This design was run with modified .lib files in place of the original ASAP7 PDK's. Gate delays, capacitances and power were changed (see the excerpt below), so these are not the results of the original ASAP7. The PDK's .lef, .gds and wire RC files are unchanged.

<file path="src/rtl/wallclock_pkg.sv">
`default_nettype none
//==============================================================================
// Module   : wallclock_pkg
// Brief    : Shared mode encodings and BCD helpers for the wall-clock controller.
// Revision : 1.0 - initial release
//==============================================================================
package wallclock_pkg;

   typedef enum logic [1:0] {
      MODE_RUN      = 2'b00,
      MODE_SET_HOUR = 2'b01,
      MODE_SET_MIN  = 2'b10,
      MODE_SET_SEC  = 2'b11
   } mode_e;

   localparam logic [7:0] BCD_MAX_59 = 8'h59;

   function automatic logic [7:0] bcd_max(input int hour_mod);
      return (hour_mod == 12) ? 8'h11 : 8'h23;
   endfunction

   function automatic logic [7:0] bcd_inc(input logic [7:0] v);
      if (v[3:0] == 4'd9) return {v[7:4] + 4'd1, 4'd0};
      else                return {v[7:4], v[3:0] + 4'd1};
   endfunction

   function automatic logic [7:0] bcd_dec(input logic [7:0] v);
      if (v[3:0] == 4'd0) return {v[7:4] - 4'd1, 4'd9};
      else                return {v[7:4], v[3:0] - 4'd1};
   endfunction

   // Blink-mask bit ({hour,min,sec}) of the field edited in a given mode.
   function automatic logic [2:0] mode_field(input mode_e m);
      case (m)
         MODE_SET_HOUR: return 3'b100;
         MODE_SET_MIN:  return 3'b010;
         MODE_SET_SEC:  return 3'b001;
         default:       return 3'b000;
      endcase
   endfunction

endpackage
`default_nettype wire

</file>
<file path="src/rtl/bcd_mod_counter.sv">
`default_nettype none
//==============================================================================
// Module   : bcd_mod_counter
// Brief    : Two-digit BCD up/down counter, range 00..MAX_BCD, wrapping both ways.
// Revision : 1.0 - initial release
//==============================================================================
module bcd_mod_counter
   import wallclock_pkg::*;
#(
   parameter logic [7:0] MAX_BCD = BCD_MAX_59
) (
   input  logic       clk,
   input  logic       reset,
   input  logic       inc,
   input  logic       dec,
   output logic [7:0] q,
   output logic       wrap
);

   logic [7:0] r_q;
   logic       r_wrap;

   // Simultaneous inc and dec cancel out.
   always_ff @(posedge clk or negedge reset) begin
      if (!reset) begin
         r_q    <= 8'h00;
         r_wrap <= 1'b0;
      end else begin
         r_wrap <= 1'b0;
         if (inc && !dec) begin
            if (r_q == MAX_BCD) begin
               r_q    <= 8'h00;
               r_wrap <= 1'b1;
            end else begin
               r_q <= bcd_inc(r_q);
            end
         end else if (dec && !inc) begin
            r_q <= (r_q == 8'h00) ? MAX_BCD : bcd_dec(r_q);
         end
      end
   end

   assign q    = r_q;
   assign wrap = r_wrap;

endmodule
`default_nettype wire

</file>
<file path="src/rtl/wallclock_ctrl.sv">
`default_nettype none
//==============================================================================
// Module   : wallclock_ctrl
// Brief    : Wall-clock timekeeping: sec/min/hour BCD chain, set-time FSM, blink.
// Revision : 1.0 - initial release
//==============================================================================
module wallclock_ctrl
   import wallclock_pkg::*;
#(
   parameter int HOUR_MOD     = 24,
   parameter int BLINK_CYCLES = 25_000_000
) (
   input  logic       clk,
   input  logic       reset,
   input  logic       tick_1hz,
   input  logic       btn_mode,
   input  logic       btn_inc,
   input  logic       btn_dec,
   output logic [7:0] sec_bcd,
   output logic [7:0] min_bcd,
   output logic [7:0] hour_bcd,
   output logic [1:0] mode,
   output logic [2:0] blink_mask,
   output logic       sec_carry,
   output logic       min_carry
);

   localparam int                   c_blink_w    = (BLINK_CYCLES > 1) ? $clog2(BLINK_CYCLES) : 1;
   localparam logic [c_blink_w-1:0] c_blink_last = c_blink_w'(BLINK_CYCLES - 1);

   mode_e                r_mode;
   logic [c_blink_w-1:0] r_blink_cnt;
   logic                 r_phase;
   logic [2:0]           r_blink_mask;
   logic                 r_sec_carry;
   logic                 r_min_carry;

   logic w_run_tick, w_adj_inc, w_adj_dec, w_sec_top, w_min_top;
   logic w_sec_inc, w_sec_dec, w_min_inc, w_min_dec, w_hour_inc, w_hour_dec;
   logic w_blink_restart;
   logic w_sec_wrap_unused, w_min_wrap_unused, w_hour_wrap_unused;

   // A mode press overrides inc/dec; inc together with dec is discarded.
   assign w_run_tick = tick_1hz && (r_mode == MODE_RUN);
   assign w_adj_inc  = (r_mode != MODE_RUN) && btn_inc && !btn_dec && !btn_mode;
   assign w_adj_dec  = (r_mode != MODE_RUN) && btn_dec && !btn_inc && !btn_mode;
   assign w_sec_top  = (sec_bcd == BCD_MAX_59);
   assign w_min_top  = (min_bcd == BCD_MAX_59);

   assign w_sec_inc  = w_run_tick || (w_adj_inc && r_mode == MODE_SET_SEC);
   assign w_sec_dec  = w_adj_dec && (r_mode == MODE_SET_SEC);
   assign w_min_inc  = (w_run_tick && w_sec_top) || (w_adj_inc && r_mode == MODE_SET_MIN);
   assign w_min_dec  = w_adj_dec && (r_mode == MODE_SET_MIN);
   assign w_hour_inc = (w_run_tick && w_sec_top && w_min_top) ||
                       (w_adj_inc && r_mode == MODE_SET_HOUR);
   assign w_hour_dec = w_adj_dec && (r_mode == MODE_SET_HOUR);

   assign w_blink_restart = btn_mode || btn_inc || btn_dec || (r_mode == MODE_RUN);

   bcd_mod_counter #(.MAX_BCD(BCD_MAX_59)) u_sec (
      .clk(clk), .reset(reset), .inc(w_sec_inc), .dec(w_sec_dec),
      .q(sec_bcd), .wrap(w_sec_wrap_unused)
   );

   bcd_mod_counter #(.MAX_BCD(BCD_MAX_59)) u_min (
      .clk(clk), .reset(reset), .inc(w_min_inc), .dec(w_min_dec),
      .q(min_bcd), .wrap(w_min_wrap_unused)
   );

   bcd_mod_counter #(.MAX_BCD(bcd_max(HOUR_MOD))) u_hour (
      .clk(clk), .reset(reset), .inc(w_hour_inc), .dec(w_hour_dec),
      .q(hour_bcd), .wrap(w_hour_wrap_unused)
   );

   // Carries come from the run-mode chain only, so set-mode wraps never pulse them.
   always_ff @(posedge clk or negedge reset) begin
      if (!reset) begin
         r_mode       <= MODE_RUN;
         r_blink_cnt  <= '0;
         r_phase      <= 1'b0;
         r_blink_mask <= 3'b000;
         r_sec_carry  <= 1'b0;
         r_min_carry  <= 1'b0;
      end else begin
         r_sec_carry <= w_run_tick && w_sec_top;
         r_min_carry <= w_run_tick && w_sec_top && w_min_top;

         if (btn_mode) begin
            unique case (r_mode)
               MODE_RUN:      r_mode <= MODE_SET_HOUR;
               MODE_SET_HOUR: r_mode <= MODE_SET_MIN;
               MODE_SET_MIN:  r_mode <= MODE_SET_SEC;
               MODE_SET_SEC:  r_mode <= MODE_RUN;
            endcase
         end

         // Restart shows the field; mode is stable whenever the phase toggles.
         if (w_blink_restart) begin
            r_blink_cnt  <= '0;
            r_phase      <= 1'b0;
            r_blink_mask <= 3'b000;
         end else if (r_blink_cnt == c_blink_last) begin
            r_blink_cnt  <= '0;
            r_phase      <= !r_phase;
            r_blink_mask <= r_phase ? 3'b000 : mode_field(r_mode);
         end else begin
            r_blink_cnt  <= r_blink_cnt + 1'b1;
         end
      end
   end

   assign mode       = r_mode;
   assign blink_mask = r_blink_mask;
   assign sec_carry  = r_sec_carry;
   assign min_carry  = r_min_carry;

endmodule
`default_nettype wire
</file>
<file path="config.mk">
export PLATFORM = asap7
export DESIGN_NAME = wallclock_ctrl
export DESIGN_NICKNAME = d
export VERILOG_FILES = /design/src/rtl/wallclock_pkg.sv /design/src/rtl/bcd_mod_counter.sv /design/src/rtl/wallclock_ctrl.sv
export SDC_FILE = /design/constraint.sdc
export NUM_CORES = 1
export LEC_CHECK = 0
export ABC_AREA = 1
export BC_NLDM_LIB_FILES = /design/modified/asap7sc7p5t_AO_RVT_FF_nldm_211120.lib /design/modified/asap7sc7p5t_INVBUF_RVT_FF_nldm_220122.lib /design/modified/asap7sc7p5t_OA_RVT_FF_nldm_211120.lib /design/modified/asap7sc7p5t_SIMPLE_RVT_FF_nldm_211120.lib /design/modified/asap7sc7p5t_SEQ_RVT_FF_nldm_220123.lib
export BUFFER_PORTS_ARGS = -buffer_cell BUFx4_ASAP7_75t_R
export CORE_UTILIZATION = 61
export CORNER = BC
export CTS_CLUSTER_SIZE = 12
export DETAILED_ROUTE_END_ITERATION = 12
export GPL_TIMING_DRIVEN = 1
export HOLD_SLACK_MARGIN = 10.0
export PLACE_DENSITY = 0.91
export SYNTH_ARGS = -nofsm -noshare
export SYNTH_HDL_FRONTEND = slang
export SYNTH_SLANG_ARGS = --single-unit
</file>
<file path="constraint.sdc">
# times in ps, capacitances in fF
create_clock -name clk -period 828 [get_ports clk]
set_input_delay 124.2 -clock clk [delete_from_list [all_inputs] [get_ports clk]]
set_output_delay 124.2 -clock clk [all_outputs]
set_load 2 [all_outputs]
</file>
<file path="asap7_excerpts/config.mk">
# Some lines of asap7/config.mk
# The design's config.mk overrides what is set with ?=.
export DONT_USE_CELLS          = *x1p*_ASAP7* *xp*_ASAP7*
export DONT_USE_CELLS          += SDF* ICG*
export IO_PLACER_H             ?= M4
export IO_PLACER_V             ?= M5
export MIN_ROUTING_LAYER       ?= M2
export MIN_CLK_ROUTING_LAYER   ?= M4
export MAX_ROUTING_LAYER       ?= M7
</file>
<file path="asap7_excerpts/tech.lef">
# Some lines of asap7/lef/asap7_tech_1x_201209.lef
LAYER M2
  TYPE ROUTING ;
  DIRECTION HORIZONTAL ;
  WIDTH 0.018 ;
  PITCH 0.045 0.036 ;
END M2
LAYER M3
  TYPE ROUTING ;
  DIRECTION VERTICAL ;
  PITCH 0.036 ;
  WIDTH 0.018 ;
END M3
LAYER M4
  TYPE ROUTING ;
  DIRECTION HORIZONTAL ;
  PITCH 0.048 ;
  WIDTH 0.024 ;
END M4
LAYER M5
  TYPE ROUTING ;
  DIRECTION VERTICAL ;
  PITCH 0.048 ;
  WIDTH 0.024 ;
END M5
LAYER M6
  TYPE ROUTING ;
  DIRECTION HORIZONTAL ;
  PITCH 0.064 ;
  WIDTH 0.032 ;
END M6
LAYER M7
  TYPE ROUTING ;
  DIRECTION VERTICAL ;
  PITCH 0.064 ;
  WIDTH 0.032 ;
  TYPE ROUTING ;
  DIRECTION VERTICAL ;
END M7
# Some lines of asap7/lef/asap7sc7p5t_28_R_1x_220121a.lef
SITE asap7sc7p5t
  CLASS CORE ;
  SIZE 0.054 BY 0.270 ;
END asap7sc7p5t
</file>
<file path="asap7_excerpts/setRC.tcl">
# Some lines of asap7/setRC.tcl
# kohm/um and fF/um, for estimates until the routed wires are extracted.
set_layer_rc -layer M2 -resistance 4.62311E-02 -capacitance 1.84542E-01
set_layer_rc -layer M3 -resistance 3.63251E-02 -capacitance 1.53955E-01
set_layer_rc -layer M4 -resistance 2.03083E-02 -capacitance 1.89434E-01
set_layer_rc -layer M5 -resistance 1.93005E-02 -capacitance 1.71593E-01
set_layer_rc -layer M6 -resistance 1.18619E-02 -capacitance 1.76146E-01
set_layer_rc -layer M7 -resistance 1.25311E-02 -capacitance 1.47030E-01
set_wire_rc -signal -resistance 3.23151E-02 -capacitance 1.73323E-01
set_wire_rc -clock -resistance 5.13971E-02 -capacitance 1.44549E-01
</file>
<file path="asap7_excerpts/modified/cells.lib">
/* Modified .lib (not the original ASAP7 values) */
/* Excerpt of the modified library that the flow read. Cells: for some kinds of gate, the type with
   the most total area after synthesis of the first run. Some cells of the worst setup path after
   synthesis of the first run are included. Delay tables are given for some arcs of that path, cut
   to the rows and columns near its slews and loads. The other tables are samples, cut to their
   first index points. All files have the units and conditions of the first. Everything else is left
   out. */
/* /design/modified/asap7sc7p5t_AO_RVT_FF_nldm_211120.lib (modified) */
library (asap7sc7p5t_AO_RVT_FF_nldm_211120) {
  delay_model : table_lookup;
  capacitive_load_unit (1,ff);
  leakage_power_unit : "1pW";
  time_unit : "1ps";
  voltage_unit : "1V";
  input_threshold_pct_fall : 50;
  input_threshold_pct_rise : 50;
  nom_voltage : 0.77;
  output_threshold_pct_fall : 50;
  output_threshold_pct_rise : 50;
  slew_lower_threshold_pct_fall : 10;
  slew_lower_threshold_pct_rise : 10;
  slew_upper_threshold_pct_fall : 90;
  slew_upper_threshold_pct_rise : 90;
  lu_table_template (delay_template_7x7_x1) {
    variable_1 : input_net_transition;
    variable_2 : total_output_net_capacitance;
  }
  cell (AOI21x1_ASAP7_75t_R) {
    area : 0.11664;
    leakage_power () {
      value : 41.2042;
    }
    pin (Y) {
      direction : output;
      function : "(!A1 * !B) + (!A2 * !B)";
      max_capacitance : 23.04;
      timing () {
        related_pin : "A2";
        timing_sense : negative_unate;
        timing_type : combinational;
        cell_fall (delay_template_7x7_x1) {
          index_1 ("5, 10, 20");
          index_2 ("5.76, 11.52");
          values ( \
            "21.098, 36.0261", \
            "22.3969, 37.3205", \
            "25.0474, 39.9879" \
          );
        }
      }
    }
    pin (A1) {
      direction : input;
      capacitance : 0.867853;
    }
    pin (A2) {
      direction : input;
      capacitance : 0.762839;
    }
    pin (B) {
      direction : input;
      capacitance : 0.869134;
    }
  }
}
/* /design/modified/asap7sc7p5t_INVBUF_RVT_FF_nldm_220122.lib (modified) */
library (asap7sc7p5t_INVBUF_RVT_FF_nldm_211120) {
  lu_table_template (delay_template_7x7_x1) {
    variable_1 : input_net_transition;
    variable_2 : total_output_net_capacitance;
  }
  cell (BUFx2_ASAP7_75t_R) {
    area : 0.0729;
    leakage_power () {
      value : 60.0152;
    }
    pin (Y) {
      direction : output;
      function : "A";
      max_capacitance : 92.16;
      timing () {
        related_pin : "A";
        timing_sense : positive_unate;
        timing_type : combinational;
        cell_rise (delay_template_7x7_x1) {
          index_1 ("5, 10");
          index_2 ("1.44, 2.88");
          values ( \
            "14.7579, 17.4177", \
            "16.5312, 19.1842" \
          );
        }
      }
    }
    pin (A) {
      direction : input;
      capacitance : 0.403929;
    }
  }
  cell (INVx1_ASAP7_75t_R) {
    area : 0.04374;
    leakage_power () {
      value : 21.8529;
    }
    pin (Y) {
      direction : output;
      function : "!A";
      max_capacitance : 46.08;
    }
    pin (A) {
      direction : input;
      capacitance : 0.670042;
    }
  }
  cell (INVx2_ASAP7_75t_R) {
    area : 0.05832;
    pin (Y) {
      direction : output;
      function : "!A";
      max_capacitance : 92.16;
      timing () {
        related_pin : "A";
        timing_sense : negative_unate;
        timing_type : combinational;
        cell_rise (delay_template_7x7_x1) {
          index_1 ("10, 20, 40");
          index_2 ("1.44, 2.88");
          values ( \
            "5.9008, 8.01751", \
            "7.76341, 10.5871", \
            "10.3193, 14.054" \
          );
        }
      }
    }
    pin (A) {
      direction : input;
      capacitance : 1.29404;
    }
  }
}
/* /design/modified/asap7sc7p5t_OA_RVT_FF_nldm_211120.lib (modified) */
library (asap7sc7p5t_OA_RVT_FF_nldm_211120) {
  lu_table_template (delay_template_7x7_x1) {
    variable_1 : input_net_transition;
    variable_2 : total_output_net_capacitance;
  }
  cell (OAI21x1_ASAP7_75t_R) {
    area : 0.11664;
    leakage_power () {
      value : 66.8495;
    }
    pin (Y) {
      direction : output;
      function : "(!A1 * !A2) + (!B)";
      max_capacitance : 46.08;
      timing () {
        related_pin : "A1";
        timing_sense : negative_unate;
        timing_type : combinational;
        cell_rise (delay_template_7x7_x1) {
          index_1 ("5, 10");
          index_2 ("0.72, 1.44, 2.88");
          values ( \
            "11.5124, 14.4055, 20.003", \
            "13.7856, 16.6333, 22.2479" \
          );
        }
      }
    }
    pin (A1) {
      direction : input;
      capacitance : 0.966584;
    }
    pin (A2) {
      direction : input;
      capacitance : 0.841558;
    }
    pin (B) {
      direction : input;
      capacitance : 1.07553;
    }
  }
}
/* /design/modified/asap7sc7p5t_SIMPLE_RVT_FF_nldm_211120.lib (modified) */
library (asap7sc7p5t_SIMPLE_RVT_FF_nldm_250407) {
  lu_table_template (delay_template_7x7) {
    variable_1 : input_net_transition;
    variable_2 : total_output_net_capacitance;
  }
  power_lut_template (power_template_7x7) {
    variable_1 : input_transition_time;
    variable_2 : total_output_net_capacitance;
  }
  cell (AND2x2_ASAP7_75t_R) {
    area : 0.08748;
    pin (Y) {
      direction : output;
      function : "(A * B)";
      max_capacitance : 92.16;
      timing () {
        related_pin : "A";
        timing_sense : positive_unate;
        timing_type : combinational;
        cell_fall (delay_template_7x7) {
          index_1 ("40, 80");
          index_2 ("1.44, 2.88");
          values ( \
            "29.0947, 31.8288", \
            "37.7464, 40.7087" \
          );
        }
      }
    }
    pin (A) {
      direction : input;
      capacitance : 0.565527;
    }
    pin (B) {
      direction : input;
      capacitance : 0.577011;
    }
  }
  cell (AND3x1_ASAP7_75t_R) {
    area : 0.08748;
    cell_leakage_power : 27.0826;
    leakage_power () {
      value : 27.0826;
    }
    pin (Y) {
      direction : output;
      function : "(A * B * C)";
      max_capacitance : 46.08;
    }
    pin (A) {
      direction : input;
      capacitance : 0.653322;
    }
    pin (B) {
      direction : input;
      capacitance : 0.612447;
    }
    pin (C) {
      direction : input;
      capacitance : 0.645417;
    }
  }
  cell (NAND2x1_ASAP7_75t_R) {
    area : 0.08748;
    cell_leakage_power : 36.5114;
    leakage_power () {
      value : 36.5114;
    }
    pin (Y) {
      direction : output;
      function : "(!A) + (!B)";
      max_capacitance : 46.08;
      internal_power () {
        related_pin : "B";
        rise_power (power_template_7x7) {
          index_1 ("5, 10, 20");
          index_2 ("0.72, 1.44, 2.88");
          values ( \
            "0.3341, 0.365279, 0.393807", \
            "0.304719, 0.33177, 0.363234", \
            "0.294332, 0.310515, 0.332225" \
          );
        }
      }
    }
    pin (A) {
      direction : input;
      capacitance : 0.787655;
    }
    pin (B) {
      direction : input;
      capacitance : 0.788801;
    }
  }
  cell (NAND2x2_ASAP7_75t_R) {
    area : 0.1458;
    pin (Y) {
      direction : output;
      function : "(!A) + (!B)";
      max_capacitance : 92.16;
      timing () {
        related_pin : "A";
        timing_sense : negative_unate;
        timing_type : combinational;
        cell_rise (delay_template_7x7) {
          index_1 ("10, 20");
          index_2 ("1.44, 2.88, 5.76");
          values ( \
            "11.5923, 14.1093, 18.9967", \
            "15.1592, 18.1721, 23.271" \
          );
        }
      }
    }
    pin (A) {
      direction : input;
      capacitance : 1.53234;
    }
    pin (B) {
      direction : input;
      capacitance : 1.62188;
    }
  }
  cell (NOR2x1_ASAP7_75t_R) {
    area : 0.08748;
    cell_leakage_power : 36.2396;
    leakage_power () {
      value : 36.2396;
    }
    pin (Y) {
      direction : output;
      function : "(!A * !B)";
      max_capacitance : 46.08;
      internal_power () {
        related_pin : "B";
        rise_power (power_template_7x7) {
          index_1 ("5, 10, 20");
          index_2 ("0.72, 1.44");
          values ( \
            "0.949927, 0.971879", \
            "0.925519, 0.943724", \
            "0.921206, 0.930443" \
          );
        }
      }
    }
    pin (A) {
      direction : input;
      capacitance : 0.827974;
    }
    pin (B) {
      direction : input;
      capacitance : 0.839184;
    }
  }
  cell (NOR2x2_ASAP7_75t_R) {
    area : 0.1458;
    pin (Y) {
      direction : output;
      function : "(!A * !B)";
      max_capacitance : 92.16;
      timing () {
        related_pin : "B";
        timing_sense : negative_unate;
        timing_type : combinational;
        cell_rise (delay_template_7x7) {
          index_1 ("5, 10, 20");
          index_2 ("1.44, 2.88, 5.76");
          values ( \
            "8.09991, 10.7324, 15.7971", \
            "9.94887, 12.7407, 17.8275", \
            "12.3125, 16.0107, 21.9982" \
          );
        }
      }
    }
    pin (A) {
      direction : input;
      capacitance : 1.60232;
    }
    pin (B) {
      direction : input;
      capacitance : 1.6922;
    }
  }
  cell (OR4x1_ASAP7_75t_R) {
    area : 0.10206;
    cell_leakage_power : 38.2425;
    leakage_power () {
      value : 38.2425;
    }
    pin (Y) {
      direction : output;
      function : "(A) + (B) + (C) + (D)";
      max_capacitance : 46.08;
      timing () {
        related_pin : "A";
        timing_sense : positive_unate;
        timing_type : combinational;
        cell_rise (delay_template_7x7) {
          index_1 ("5, 10");
          index_2 ("0.72, 1.44");
          values ( \
            "16.7147, 20.1658", \
            "19.1029, 22.5582" \
          );
        }
      }
    }
    pin (A) {
      direction : input;
      capacitance : 0.47299;
    }
    pin (B) {
      direction : input;
      capacitance : 0.441824;
    }
    pin (C) {
      direction : input;
      capacitance : 0.44088;
    }
    pin (D) {
      direction : input;
      capacitance : 0.453919;
    }
  }
  cell (TIEHIx1_ASAP7_75t_R) {
    area : 0.04374;
    cell_leakage_power : 0.415126;
    leakage_power () {
      value : 0.415126;
    }
    pin (H) {
      direction : output;
      function : "1";
    }
  }
  cell (XOR2x2_ASAP7_75t_R) {
    area : 0.16038;
    cell_leakage_power : 89.9004;
    leakage_power () {
      value : 89.9004;
    }
    pin (Y) {
      direction : output;
      function : "(A * !B) + (!A * B)";
      max_capacitance : 92.16;
      timing () {
        related_pin : "A";
        timing_sense : non_unate;
        timing_type : combinational;
        cell_rise (delay_template_7x7) {
          index_1 ("5, 10");
          index_2 ("1.44, 2.88, 5.76");
          values ( \
            "22.2974, 24.7928, 29.0408", \
            "23.7137, 26.2132, 30.4603" \
          );
        }
      }
    }
    pin (A) {
      direction : input;
      capacitance : 0.766786;
    }
    pin (B) {
      direction : input;
      capacitance : 0.83294;
    }
  }
}
/* /design/modified/asap7sc7p5t_SEQ_RVT_FF_nldm_220123.lib (modified) */
library (asap7sc7p5t_SEQ_RVT_FF_nldm_220123) {
  lu_table_template (delay_template_7x7) {
    variable_1 : input_net_transition;
    variable_2 : total_output_net_capacitance;
  }
  power_lut_template (passive_power_template_7x1) {
    variable_1 : input_transition_time;
  }
  cell (DFFASRHQNx1_ASAP7_75t_R) {
    area : 0.37908;
    leakage_power () {
      value : 95.3355;
    }
    pin (QN) {
      direction : output;
      function : "IQN";
      max_capacitance : 46.08;
      timing () {
        related_pin : "CLK";
        timing_sense : non_unate;
        timing_type : rising_edge;
        cell_rise (delay_template_7x7) {
          index_1 ("5, 10, 20");
          index_2 ("0.72, 1.44");
          values ( \
            "58.7408, 64.3565", \
            "61.1498, 66.7816", \
            "65.4552, 71.0876" \
          );
        }
      }
    }
    pin (CLK) {
      direction : input;
      capacitance : 0.442774;
      internal_power () {
        when : "(!D * !RESETN * !SETN * !QN)";
        rise_power (passive_power_template_7x1) {
          index_1 ("5, 10, 20");
          values ( \
            "0.398055, 0.392295, 0.386717" \
          );
        }
      }
    }
    pin (D) {
      direction : input;
      capacitance : 0.548618;
    }
    pin (RESETN) {
      direction : input;
      capacitance : 0.70656;
    }
    pin (SETN) {
      direction : input;
      capacitance : 1.02472;
    }
    ff (IQN,IQNN) {
      clear : "!SETN";
      clocked_on : "CLK";
      next_state : "!D";
      preset : "!RESETN";
    }
  }
}
</file>
The following results are with the modified .lib, not the original.
Word level (Yosys, flattened, before mapping)

Index checks and enable logic that the tools add are counted.

Flip-flop bits (word level): 57

Add/subtract/negate cells: 13
Eq/ne operators: 13
Multiplexer cells: 27
Reduce and logical (&&, ||, !) cells: 55

Operators by type and width:

| operator                | count |
|---|---|
| $mux W8                 | 18 |
| $mux W25                | 2 |
| $add A25 B1 Y25 const B | 1 |
| $eq A25 B25 Y1 const B  | 1 |
| $add A4 B1 Y4 const B   | 6 |
| $logic_not A8 Y1        | 3 |
| $sub A4 B1 Y4 const B   | 6 |
| $logic_and A1 B1 Y1     | 21 |
| $eq A8 B7 Y1 const B    | 2 |
| $eq A4 B4 Y1 const B    | 3 |
| $logic_not A4 Y1        | 3 |
| $logic_not A1 Y1        | 10 |
| $reduce_bool A2 Y1      | 5 |
| $mux W3                 | 3 |
| $ne A3 B3 Y1 const B    | 3 |
| $pmux W3 S3             | 1 |
| $reduce_and A3 Y1       | 3 |
| $reduce_bool A3 Y1      | 3 |
| $eq A8 B6 Y1 const B    | 1 |
| $pmux W2 S4             | 1 |
| $logic_or A1 B1 Y1      | 6 |
| $eq A2 B2 Y1 const B    | 2 |
| $eq A2 B1 Y1 const B    | 1 |
| $logic_not A2 Y1        | 1 |
| $mux W1                 | 2 |

Depth between registers and ports, before layout

Gate-level depths: netlist of the first run.

Depth in word-level cells: 10
Gate-level depth with buffers: 12
Gate-level depth less buffers: 12

Cells and area by module

A second synthesis of the first run with hierarchy kept.

Cells, all modules: 574
Area, all modules: 74.533 um2

By module, submodules not included:

| module                       | times used | cells an instance | area an instance (um2) | sequential area each (um2) |
|---|---|---|---|---|
| wallclock_ctrl               | 1          | 270               | 35.225                 | 12.510 |
| bcd_mod_counter at u_min ... | 2          | 95                | 12.335                 | 3.412 |
| bcd_mod_counter at u_hour    | 1          | 114               | 14.638                 | 3.412 |

Worst setup path before layout of the first run

No wires, ideal clock.

Kind: input to register
From: in btn_inc
To: reg u_sec.r_q[6] (netlist: u_sec.q[6])
Data arrival time: 275.7 ps
Required time: 804.1 ps
Path slack: 528.4 ps
Stages: 12
Path buffers: 0
Path through: INVx1 -> NOR2x1 -> NAND2x2 -> INVx2 -> NAND2x2 -> NAND2x2 -> INVx3 -> NAND2x2 -> INVx2 -> AOI21x1 -> AND2x2 -> NOR2x2

Word-level cells in the longest chain between the ends: 9
Elaborated cells on any way between the ends: 18

Ends and longest elaborated chain:

| element                             | RTL line              | text |
|---|---|---|
| start, declared                     | wallclock_ctrl.sv:17  | `input logic btn_inc,` |
| $logic_and A1 B1 Y1 (3 in series)   | wallclock_ctrl.sv:45  | `assign w_adj_inc = (r_mode != MODE_RUN) && btn_inc && !btn_dec && !btn_mode;` |
| $logic_and A1 B1 Y1                 | wallclock_ctrl.sv:50  | `assign w_sec_inc = w_run_tick \|\| (w_adj_inc && r_mode == MODE_SET_SEC);` |
| $logic_or A1 B1 Y1                  | wallclock_ctrl.sv:50  |  |
| $logic_not A1 Y1                    | bcd_mod_counter.sv:37 | `end else if (dec && !inc) begin` |
| $logic_and A1 B1 Y1                 | bcd_mod_counter.sv:37 |  |
| $reduce_bool A2 Y1 (no source line) | --                    |  |
| $reduce_and A3 Y1 (no source line)  | --                    |  |
| end signal, assigned                | bcd_mod_counter.sv:35 | `r_q <= bcd_inc(r_q);` |
| end signal, assigned                | bcd_mod_counter.sv:38 | `r_q <= (r_q == 8'h00) ? MAX_BCD : bcd_dec(r_q);` |
| end, declared                       | bcd_mod_counter.sv:20 | `logic [7:0] r_q;` |

Parallel ways exist; a longest one is shown, timed or not.
A chain may end at the register's enable or synchronous reset.

Worst setup path in the final report of the first run

From: reg r_mode[1] (netlist: mode[1])
To: reg u_hour.r_q[6] (netlist: u_hour.q[6])

Word-level cells in the longest chain between the ends: 10
Elaborated cells on any way between the ends: 24

Ends and longest elaborated chain:

| element                             | RTL line                                   | text |
|---|---|---|
| start, declared                     | wallclock_ctrl.sv:31                       | `mode_e r_mode;` |
| start signal, assigned              | wallclock_ctrl.sv:78                       | `r_mode <= MODE_RUN;` |
| start signal, assigned              | wallclock_ctrl.sv:90                       | `MODE_RUN: r_mode <= MODE_SET_HOUR;` |
| start signal, assigned              | wallclock_ctrl.sv:91                       | `MODE_SET_HOUR: r_mode <= MODE_SET_MIN;` |
| $reduce_bool A2 Y1                  | wallclock_ctrl.sv:45, wallclock_ctrl.sv:46 |  |
| $logic_and A1 B1 Y1 (3 in series)   | wallclock_ctrl.sv:45                       |  |
| $logic_and A1 B1 Y1                 | wallclock_ctrl.sv:55                       | `(w_adj_inc && r_mode == MODE_SET_HOUR);` |
| $logic_or A1 B1 Y1                  | wallclock_ctrl.sv:54                       | `assign w_hour_inc = (w_run_tick && w_sec_top && w_min_top) \|\|` |
| $logic_not A1 Y1                    | bcd_mod_counter.sv:37                      |  |
| $logic_and A1 B1 Y1                 | bcd_mod_counter.sv:37                      |  |
| $reduce_bool A2 Y1 (no source line) | --                                         |  |
| $reduce_and A3 Y1 (no source line)  | --                                         |  |
| end signal, assigned                | bcd_mod_counter.sv:35                      |  |
| end signal, assigned                | bcd_mod_counter.sv:38                      |  |
| end, declared                       | bcd_mod_counter.sv:20                      |  |

Parallel ways exist; a longest one is shown, timed or not.

Cells and area after synthesis of the first run, for the excerpt's cell types

Cells by type:

| cell type        | count | area (um2) |
|---|---|---|
| DFFASRHQNx1      | 57    | 21.608 |
| NAND2x1          | 95    | 8.311 |
| NOR2x1           | 64    | 5.599 |
| INVx1            | 94    | 4.112 |
| XOR2x2           | 19    | 3.047 |
| AOI21x1          | 23    | 2.683 |
| AND3x1           | 29    | 2.537 |
| NAND2x2          | 13    | 1.895 |
| AND2x2           | 20    | 1.750 |
| OAI21x1          | 13    | 1.516 |
| NOR2x2           | 10    | 1.458 |
| BUFx2            | 8     | 0.583 |
| INVx2            | 9     | 0.525 |
| OR4x1            | 2     | 0.204 |
| TIEHIx1          | 1     | 0.044 |
| other types (17) | 74    | 9.462 |
| all cells        | 531   | 65.333 |

Cell delays on the worst setup path before layout of the first run

No wires, ideal clock.

Kind: input to register
Arrival at the input port: 124.2 ps

Arcs:

| cell type | arc   | edges      | input transition (ps) | fanout | load capacitance (fF) | cell delay (ps) | arrival at the output (ps) |
|---|---|---|---|---|---|---|---|
| INVx1     | A->Y  | fall->rise | 0.0                   | 1      | 0.84                  | 3.7             | 127.9 |
| NOR2x1    | B->Y  | rise->fall | 5.4                   | 1      | 1.49                  | 10.4            | 138.3 |
| NAND2x2   | A->Y  | fall->rise | 14.4                  | 2      | 2.13                  | 14.5            | 152.8 |
| INVx2     | A->Y  | rise->fall | 16.4                  | 2      | 2.41                  | 7.7             | 160.6 |
| NAND2x2   | B->Y  | fall->rise | 9.2                   | 1      | 1.62                  | 9.8             | 170.4 |
| NAND2x2   | B->Y  | rise->fall | 15.1                  | 4      | 3.57                  | 12.4            | 182.8 |
| INVx3     | A->Y  | fall->rise | 17.1                  | 7      | 6.35                  | 11.9            | 194.7 |
| NAND2x2   | B->Y  | rise->fall | 15.6                  | 2      | 2.25                  | 10.3            | 205.0 |
| INVx2     | A->Y  | fall->rise | 13.0                  | 3      | 2.34                  | 7.9             | 212.9 |
| AOI21x1   | A2->Y | rise->fall | 9.6                   | 7      | 6.41                  | 24.0            | 236.9 |
| AND2x2    | A->Y  | fall->fall | 44.2                  | 1      | 1.69                  | 30.5            | 267.4 |
| NOR2x2    | B->Y  | fall->rise | 10.7                  | 1      | 0.55                  | 8.3             | 275.7 |

Data arrival time: 275.7 ps
Required time: 804.1 ps
Path slack: 528.4 ps

The following results are with the modified .lib, not the original.
==> impl_metrics.env, run 1 <==
export IMPL_status="complete, no violations"
export IMPL_clockBufferDepth=2
export IMPL_num_vias=4335
export IMPL_crit_start="mode[1]"
export IMPL_tightest_slew_ps=114
export IMPL_cp_end_kind="flop"
export IMPL_post_cts_resize_count=0
export IMPL_synthXorXnorAreaFrac_pct=5.40
export IMPL_path_buf_inv=1
export IMPL_r2r_start="mode[1]"
export IMPL_grt_pass1_vias=4237
export IMPL_critPathKind="reg -> reg"
export IMPL_gr_usage_all_layers_pct=9.45
export IMPL_seq_area_frac_synth_pct=33.1
export IMPL_rsz0062_at_grt="no"
export IMPL_worstPathArrival_ps=365
export IMPL_synthAdderAreaFrac_pct=0
export IMPL_io_buffers=36
export IMPL_maxCapViolCount=0
export IMPL_avgSynthCellArea_um2=0.123
export IMPL_peakVddDrop_v=0.00211
export IMPL_ys_seq_elements=57
export IMPL_finalSetupViolations=0
export IMPL_netlist_area_um2=65.3
export IMPL_layout_commonest_cell="NAND2x1"
export IMPL_htree_levels=3
export IMPL_drt_pre_antenna_iters=3
export IMPL_io_pins=37
export IMPL_synthCells=531
export IMPL_clock_skew_ps=4.56
export IMPL_max_stage_delay_ps=104
export IMPL_worstPathRequired_ps=858
export IMPL_grt_max_degree=58
export IMPL_final_hold_viol_count=0
export IMPL_die_area_um2=152
export IMPL_path_cells="NAND3x2 -> INVx1 -> NAND3x1 -> OAI21x1 -> NAND2x2 -> AOI21x1 -> NOR2x2"
export IMPL_drive_gt1_share_pct=23.6
export IMPL_synthSimpleGateAreaFrac_pct=41.1
export IMPL_synth_compound_area_share_pct=10.7
export IMPL_avgRoutedWirePerCell_um=1.53
export IMPL_reg2reg_depth=7
export IMPL_die_h_um=12.3
export IMPL_hold_slack_ps=65.6
export IMPL_reg2reg_slack_ps=493
export IMPL_nets=627
export IMPL_path_clk_slew_ps=27
export IMPL_cp_endpoint="u_hour.q[6]"
export IMPL_synth_comb_area_leader="simple AND/OR/NAND/NOR gates"
export IMPL_cp_depth=7
export IMPL_postCtsHoldBufs=0
export IMPL_drv_slew=0
export IMPL_rows=38
export IMPL_cts_setup_buffers=0
export IMPL_start_kind="flop"
export IMPL_die_w_um=12.3
export IMPL_p_leak_nw=23.1
export IMPL_numCtsBuffers=9
export IMPL_critPathSlowestCell="DFFASRHQNx1"
export IMPL_clock_latency_ps=50
export IMPL_grt_pass1_wl_um=1870
export IMPL_yosysWarnings=1
export IMPL_final_core_util_pct=70.2
export IMPL_antenna_cells=0
export IMPL_slew_headroom_pct=64.2
export IMPL_syn_to_final_growth_pct=13.7
export IMPL_grt_overflow=0
export IMPL_gp_congestion=0.551
export IMPL_place_hpwl_um=859
export IMPL_core_um2=106
export IMPL_critPathMaxFanout=10
export IMPL_finalSetupTns_ps=0
export IMPL_drt_iter0_markers=56
export IMPL_vias_per_cell=6.18
export IMPL_start_util_pct=61.7
export IMPL_cts_sinks=57
export IMPL_clock_root_buffer="BUFx2"
export IMPL_crit_family="simple AND/OR/NAND/NOR gates"
export IMPL_synth_cell_types=32
export IMPL_hp_class="reg -> reg"
export IMPL_cts_tree="done"
export IMPL_drt_wl_total_um=1080
export IMPL_rr_endpoint="u_hour.q[6]"
export IMPL_period_minus_slack_ps=335
export IMPL_fin_crit_sh_pct=40.5
export IMPL_power_density_nw_per_um2=7330
export IMPL_drc_errors=0
export IMPL_ant_nets=0
export IMPL_final_cell_mix="NAND2x1, INVx1, NOR2x1"
export IMPL_fmax_ghz=2.98
area by class of cell:
class / count / area (um^2)
Tie cell: 57 / 2.49
Fill cell: 559 / 31.6
Inverter: 109 / 5.12
Timing Repair Buffer: 36 / 3.67
Sequential cell: 57 / 21.6
Clock inverter: 4 / 0.306
Tap cell: 76 / 2.22
Clock buffer: 12 / 1.44
Multi-Input combinational cell: 351 / 37.4
routing by layer:
| metal | GRT usage (%) | wire length, um | up-vias | share of wire [%] |
|---|---|---|---|---|
| M1 | - | - | 1731 | - |
| M2 | 20.1 | 366 | 2346 | 34 |
| M3 | 20.3 | 577 | 222 | 54 |
| M4 | 2.12 | 94 | 36 | 8.7 |
| M5 | 3.53 | 36 | 0 | 3.3 |
| M6 | 0 | 0 | 0 | 0 |
| M7 | 0 | 0 | - | 0 |
report_power, final:
| part | internal, mW | switching (mW) |
|---|---|---|
| Combinational | 0.162 | 0.123 |
| Sequential | 0.121 | 0.0333 |
| Clock | 0.0669 | 0.0383 |
| Total | 0.349 | 0.195 |
synthesized netlist by cell type:
master | number | area, um^2
NAND2x1 | 95 | 8.31
INVx1 | 94 | 4.11
NOR2x1 | 64 | 5.60
DFFASRHQNx1 | 57 | 21.6
AND3x1 | 29 | 2.54
AOI21x1 | 23 | 2.68
AND2x2 | 20 | 1.75
XOR2x2 | 19 | 3.05
NAND3x1 | 16 | 2.57
AO21x1 | 15 | 1.31
NAND2x2 | 13 | 1.90
OAI21x1 | 13 | 1.52
NOR2x2 | 10 | 1.46
OA21x2 | 10 | 1.02
AND4x1 | 9 | 0.919
INVx2 | 9 | 0.525
BUFx2 | 8 | 0.583
INVx3 | 3 | 0.219
INVx4 | 3 | 0.262
NAND3x2 | 3 | 0.875
XNOR2x2 | 3 | 0.481
BUFx3 | 2 | 0.175
BUFx6f | 2 | 0.292
NOR3x2 | 2 | 0.583
OR4x1 | 2 | 0.204
AOI211x1 | 1 | 0.175
AOI22x1 | 1 | 0.146
BUFx4f | 1 | 0.117
OAI22x1 | 1 | 0.146
OR2x2 | 1 | 0.0875
OR3x1 | 1 | 0.0875
TIEHIx1 | 1 | 0.0437
state kept, by name (all words and copies together) (netlist names):
signal,flops
blink_mask,3
min_carry,1
mode,2
r_blink_cnt,25
r_phase,1
sec_carry,1
u_hour.q,8
u_min.q,8
u_sec.q,8
cells by family (layout without fill, tap and decap cells):
family / Yosys count / in the layout
AO/OA/AOI/OAI: 64 / 64
XOR/XNOR: 22 / 22
buffers and inverters: 122 / 161
flip-flops: 57 / 57
other: 1 / 57
AND/OR/NAND/NOR: 265 / 265
per-stage QoR:
step	cell area, um^2	power [mW]	instances	worst slack [ps]
final	74.3	0.545	702	493
after global routing	74.3	0.563	702	479
after CTS	74.3	0.546	702	495
after detailed placement	72.5	0.442	686	470
after global placement	72.5	0.437	686	475
after floorplan	67.8	0.389	587	528
how the worst min path moves through the flow:
stage	slack, ps	cells past startpoint	to	from
6_report	66	1	r_phase	r_phase
5_1_grt	68	1	r_phase	r_phase
4_1_cts	65	1	r_phase	r_phase
3_5_place_dp	65	1	r_phase	r_phase
3_3_place_gp	64	1	r_phase	r_phase
2_1_floorplan	62	1	r_phase	r_phase
(Power assumes the default switching activity.)
==> run 2: changes to the inputs <==
--- a/config.mk
+++ b/config.mk
@@ -8,13 +8,13 @@
 export ABC_AREA = 1
 export BC_NLDM_LIB_FILES = /design/modified/asap7sc7p5t_AO_RVT_FF_nldm_211120.lib /design/modified/asap7sc7p5t_INVBUF_RVT_FF_nldm_220122.lib /design/modified/asap7sc7p5t_OA_RVT_FF_nldm_211120.lib /design/modified/asap7sc7p5t_SIMPLE_RVT_FF_nldm_211120.lib /design/modified/asap7sc7p5t_SEQ_RVT_FF_nldm_220123.lib
 export BUFFER_PORTS_ARGS = -buffer_cell BUFx4_ASAP7_75t_R
-export CORE_UTILIZATION = 61
+export CORE_UTILIZATION = 55
 export CORNER = BC
 export CTS_CLUSTER_SIZE = 12
 export DETAILED_ROUTE_END_ITERATION = 12
 export GPL_TIMING_DRIVEN = 1
 export HOLD_SLACK_MARGIN = 10.0
-export PLACE_DENSITY = 0.91
+export PLACE_DENSITY = 0.88
 export SYNTH_ARGS = -nofsm -noshare
 export SYNTH_HDL_FRONTEND = slang
 export SYNTH_SLANG_ARGS = --single-unit
==> constraint.sdc (replaced) <==
# times in ps, capacitances in fF
create_clock -name clk -period 290 [get_ports clk]
set_input_delay 43.5 -clock clk [delete_from_list [all_inputs] [get_ports clk]]
set_output_delay 43.5 -clock clk [all_outputs]
set_load 2 [all_outputs]
The following results are with the modified .lib, not the original.
==> impl_metrics.env, run 2 (synthesis gave the netlist of run 1 again) <==
export IMPL_status="complete, no violations"
export IMPL_cp_end_kind="flop"
export IMPL_drt_pre_antenna_iters=4
export IMPL_pwr_share_comb_pct=56.9
export IMPL_top_register="r_blink_cnt"
export IMPL_avgRoutedWirePerCell_um=1.49
export IMPL_stdcell_count=736
export IMPL_start_util_pct=55.7
export IMPL_worstPathArrival_ps=309
export IMPL_power_total_mw=1.67
export IMPL_wl_m4_um=90
export IMPL_power_share_clock_pct=19.2
export IMPL_numCtsBuffers=9
export IMPL_place_hpwl_um=882
export IMPL_clock_latency_ps=50
export IMPL_num_vias=4399
export IMPL_worstPathRequired_ps=319
export IMPL_rsz0062_at_grt="no"
export IMPL_drt_iter0_markers=92
export IMPL_drv_slew=0
export IMPL_clock_root_buffer="BUFx4"
export IMPL_hp_class="in -> async"
export IMPL_dp_slack_ps=8.60
export IMPL_drc_errors=0
export IMPL_critPathKind="reg -> reg"
export IMPL_grt_overflow=0
export IMPL_path_clk_slew_ps=17
export IMPL_final_hold_viol_count=0
export IMPL_post_dp_cell_area_um2=74.3
export IMPL_ant_nets=0
export IMPL_grt_pass1_wl_um=1880
export IMPL_clockBufferDepth=2
export IMPL_grt_pass1_vias=4331
export IMPL_die_h_um=12.9
export IMPL_m2_length_um=385
export IMPL_largest_register_ffs=25
export IMPL_vias_per_cell=5.98
export IMPL_tightest_slew_ps=134
export IMPL_nFillCells=586
export IMPL_p_leak_nw=25.0
export IMPL_maxCapViolCount=0
export IMPL_power_density_nw_per_um2=21700
export IMPL_nets=657
export IMPL_grt_max_degree=58
export IMPL_cts_tree="done"
export IMPL_clock_skew_ps=3.22
export IMPL_die_area_um2=166
export IMPL_gp_congestion=0.555
export IMPL_switchingPower_mw=0.558
export IMPL_placedCellCount=709
export IMPL_drt_wl_total_um=1100
export IMPL_pwr_share_seq_pct=23.9
export IMPL_fin_ws_ps=9.95
export IMPL_intPower_mw=1.11
export IMPL_gr_usage_all_layers_pct=8.47
export IMPL_finalSetupTns_ps=0
export IMPL_period_minus_slack_ps=280
export IMPL_critPathMaxFanout=7
export IMPL_finalSetupViolations=0
export IMPL_syn_to_final_growth_pct=18.0
export IMPL_core_um2=117
export IMPL_fin_crit_sh_pct=96.6
export IMPL_final_area_um2=77.1
export IMPL_fmax_ghz=3.57
export IMPL_switching_share_pct=33.4
export IMPL_peakVddDrop_v=0.00636
export IMPL_dr_wl_m3_um=592
export IMPL_io_pins=37
export IMPL_cts_sinks=57
export IMPL_final_cell_mix="INVx1, NAND2x1, NOR2x1"
export IMPL_slew_headroom_pct=58.1
export IMPL_antenna_cells=0
export IMPL_reg2reg_depth=12
export IMPL_io_buffers=36
export IMPL_drive_gt1_share_pct=27.3
export IMPL_htree_levels=3
export IMPL_rows=40
export IMPL_die_w_um=12.9
export IMPL_start_kind="flop"
-- run 2: changes by cell type in the layout (fill, tap and decap cells not counted) --
cell,before,now
NAND2x1,95,94
INVx4,4,3
BUFx16f,2,1
INVx2,9,11
BUFx2,9,3
BUFx4,36,48
INVx3,6,3
NAND2x2,13,14
BUFx3,0,27
-- run 2: what timing repair did --
action / 4_1_cts / 5_1_grt
setup buffers: 0 / 8
endpoints found under the setup margin: 0 / 11
endpoints found under the hold margin: 58 / 1
hold buffers: 2 / 1
resized for setup: 0 / 1
-- run 2: layout make-up --
type                       instances  area [um^2]  share of cell area [%]
inverter                         109         5.12                    6.64
multi-input combinational        351         37.5                    48.6
tap                               80         2.33                    3.03
tie                               57         2.49                    3.23
clock buffer                      14         1.69                    2.19
timing repair buffer              66         6.25                    8.12
sequential                        57         21.6                    28.0
clock inverter                     2        0.117                   0.151
-- run 2: worst paths after layout --
path | from | endpoint | slack [ps]
setup reg to reg | mode[0] | u_sec.q[6] | 10
hold reg to reg | r_phase | r_phase | 65
setup / recovery | mode[0] | u_sec.q[6] | 10
min in group clk | btn_mode | mode[0] | 24
hold / removal | reset | blink_mask[1] | 18
max in group asynchronous | reset | u_sec.q[0] | 229
-- run 2: layer usage --
metal | track usage (%) | part of all wire, % | vias to the layer above
M7 | 0 | 0 | -
M6 | 0 | 0 | 0
M5 | 2.26 | 2.7 | 0
M4 | 2.45 | 8.2 | 36
M3 | 18.4 | 54 | 202
M2 | 18.1 | 35 | 2369
M1 | - | - | 1792
-- run 2: through the flow --
| stage | hold slack [ps] | utilization [%] |
|---|---|---|
| global placement | 55.6 | 63.4 |
| global route | 21.1 | 65.7 |
| finish | 17.9 | 65.7 |
| detailed placement | 54.3 | 63.4 |
| floorplan | 16.6 | - |
| CTS | 13.2 | 65.0 |
-- run 2: power by group through the flow --
stage,Combinational [mW],Sequential [mW],Clock [mW]
3_3_place_gp,0.922,0.403,0
5_1_grt,0.987,0.402,0.334
3_5_place_dp,0.933,0.405,0
4_1_cts,0.937,0.398,0.325
2_1_floorplan,0.717,0.395,0
6_report,0.950,0.399,0.321
-- run 2: worst max-delay path, stage by stage (launching register included) --
cell and delay [ps]:
DFFASRHQNx1 64, BUFx3 24, INVx4 7, NAND2x1 16
INVx1 15, NAND2x2 16, NAND2x2 13, INVx3 13
NAND2x2 11, INVx2 9, AOI21x1 29, AND2x2 31
NOR2x2 9
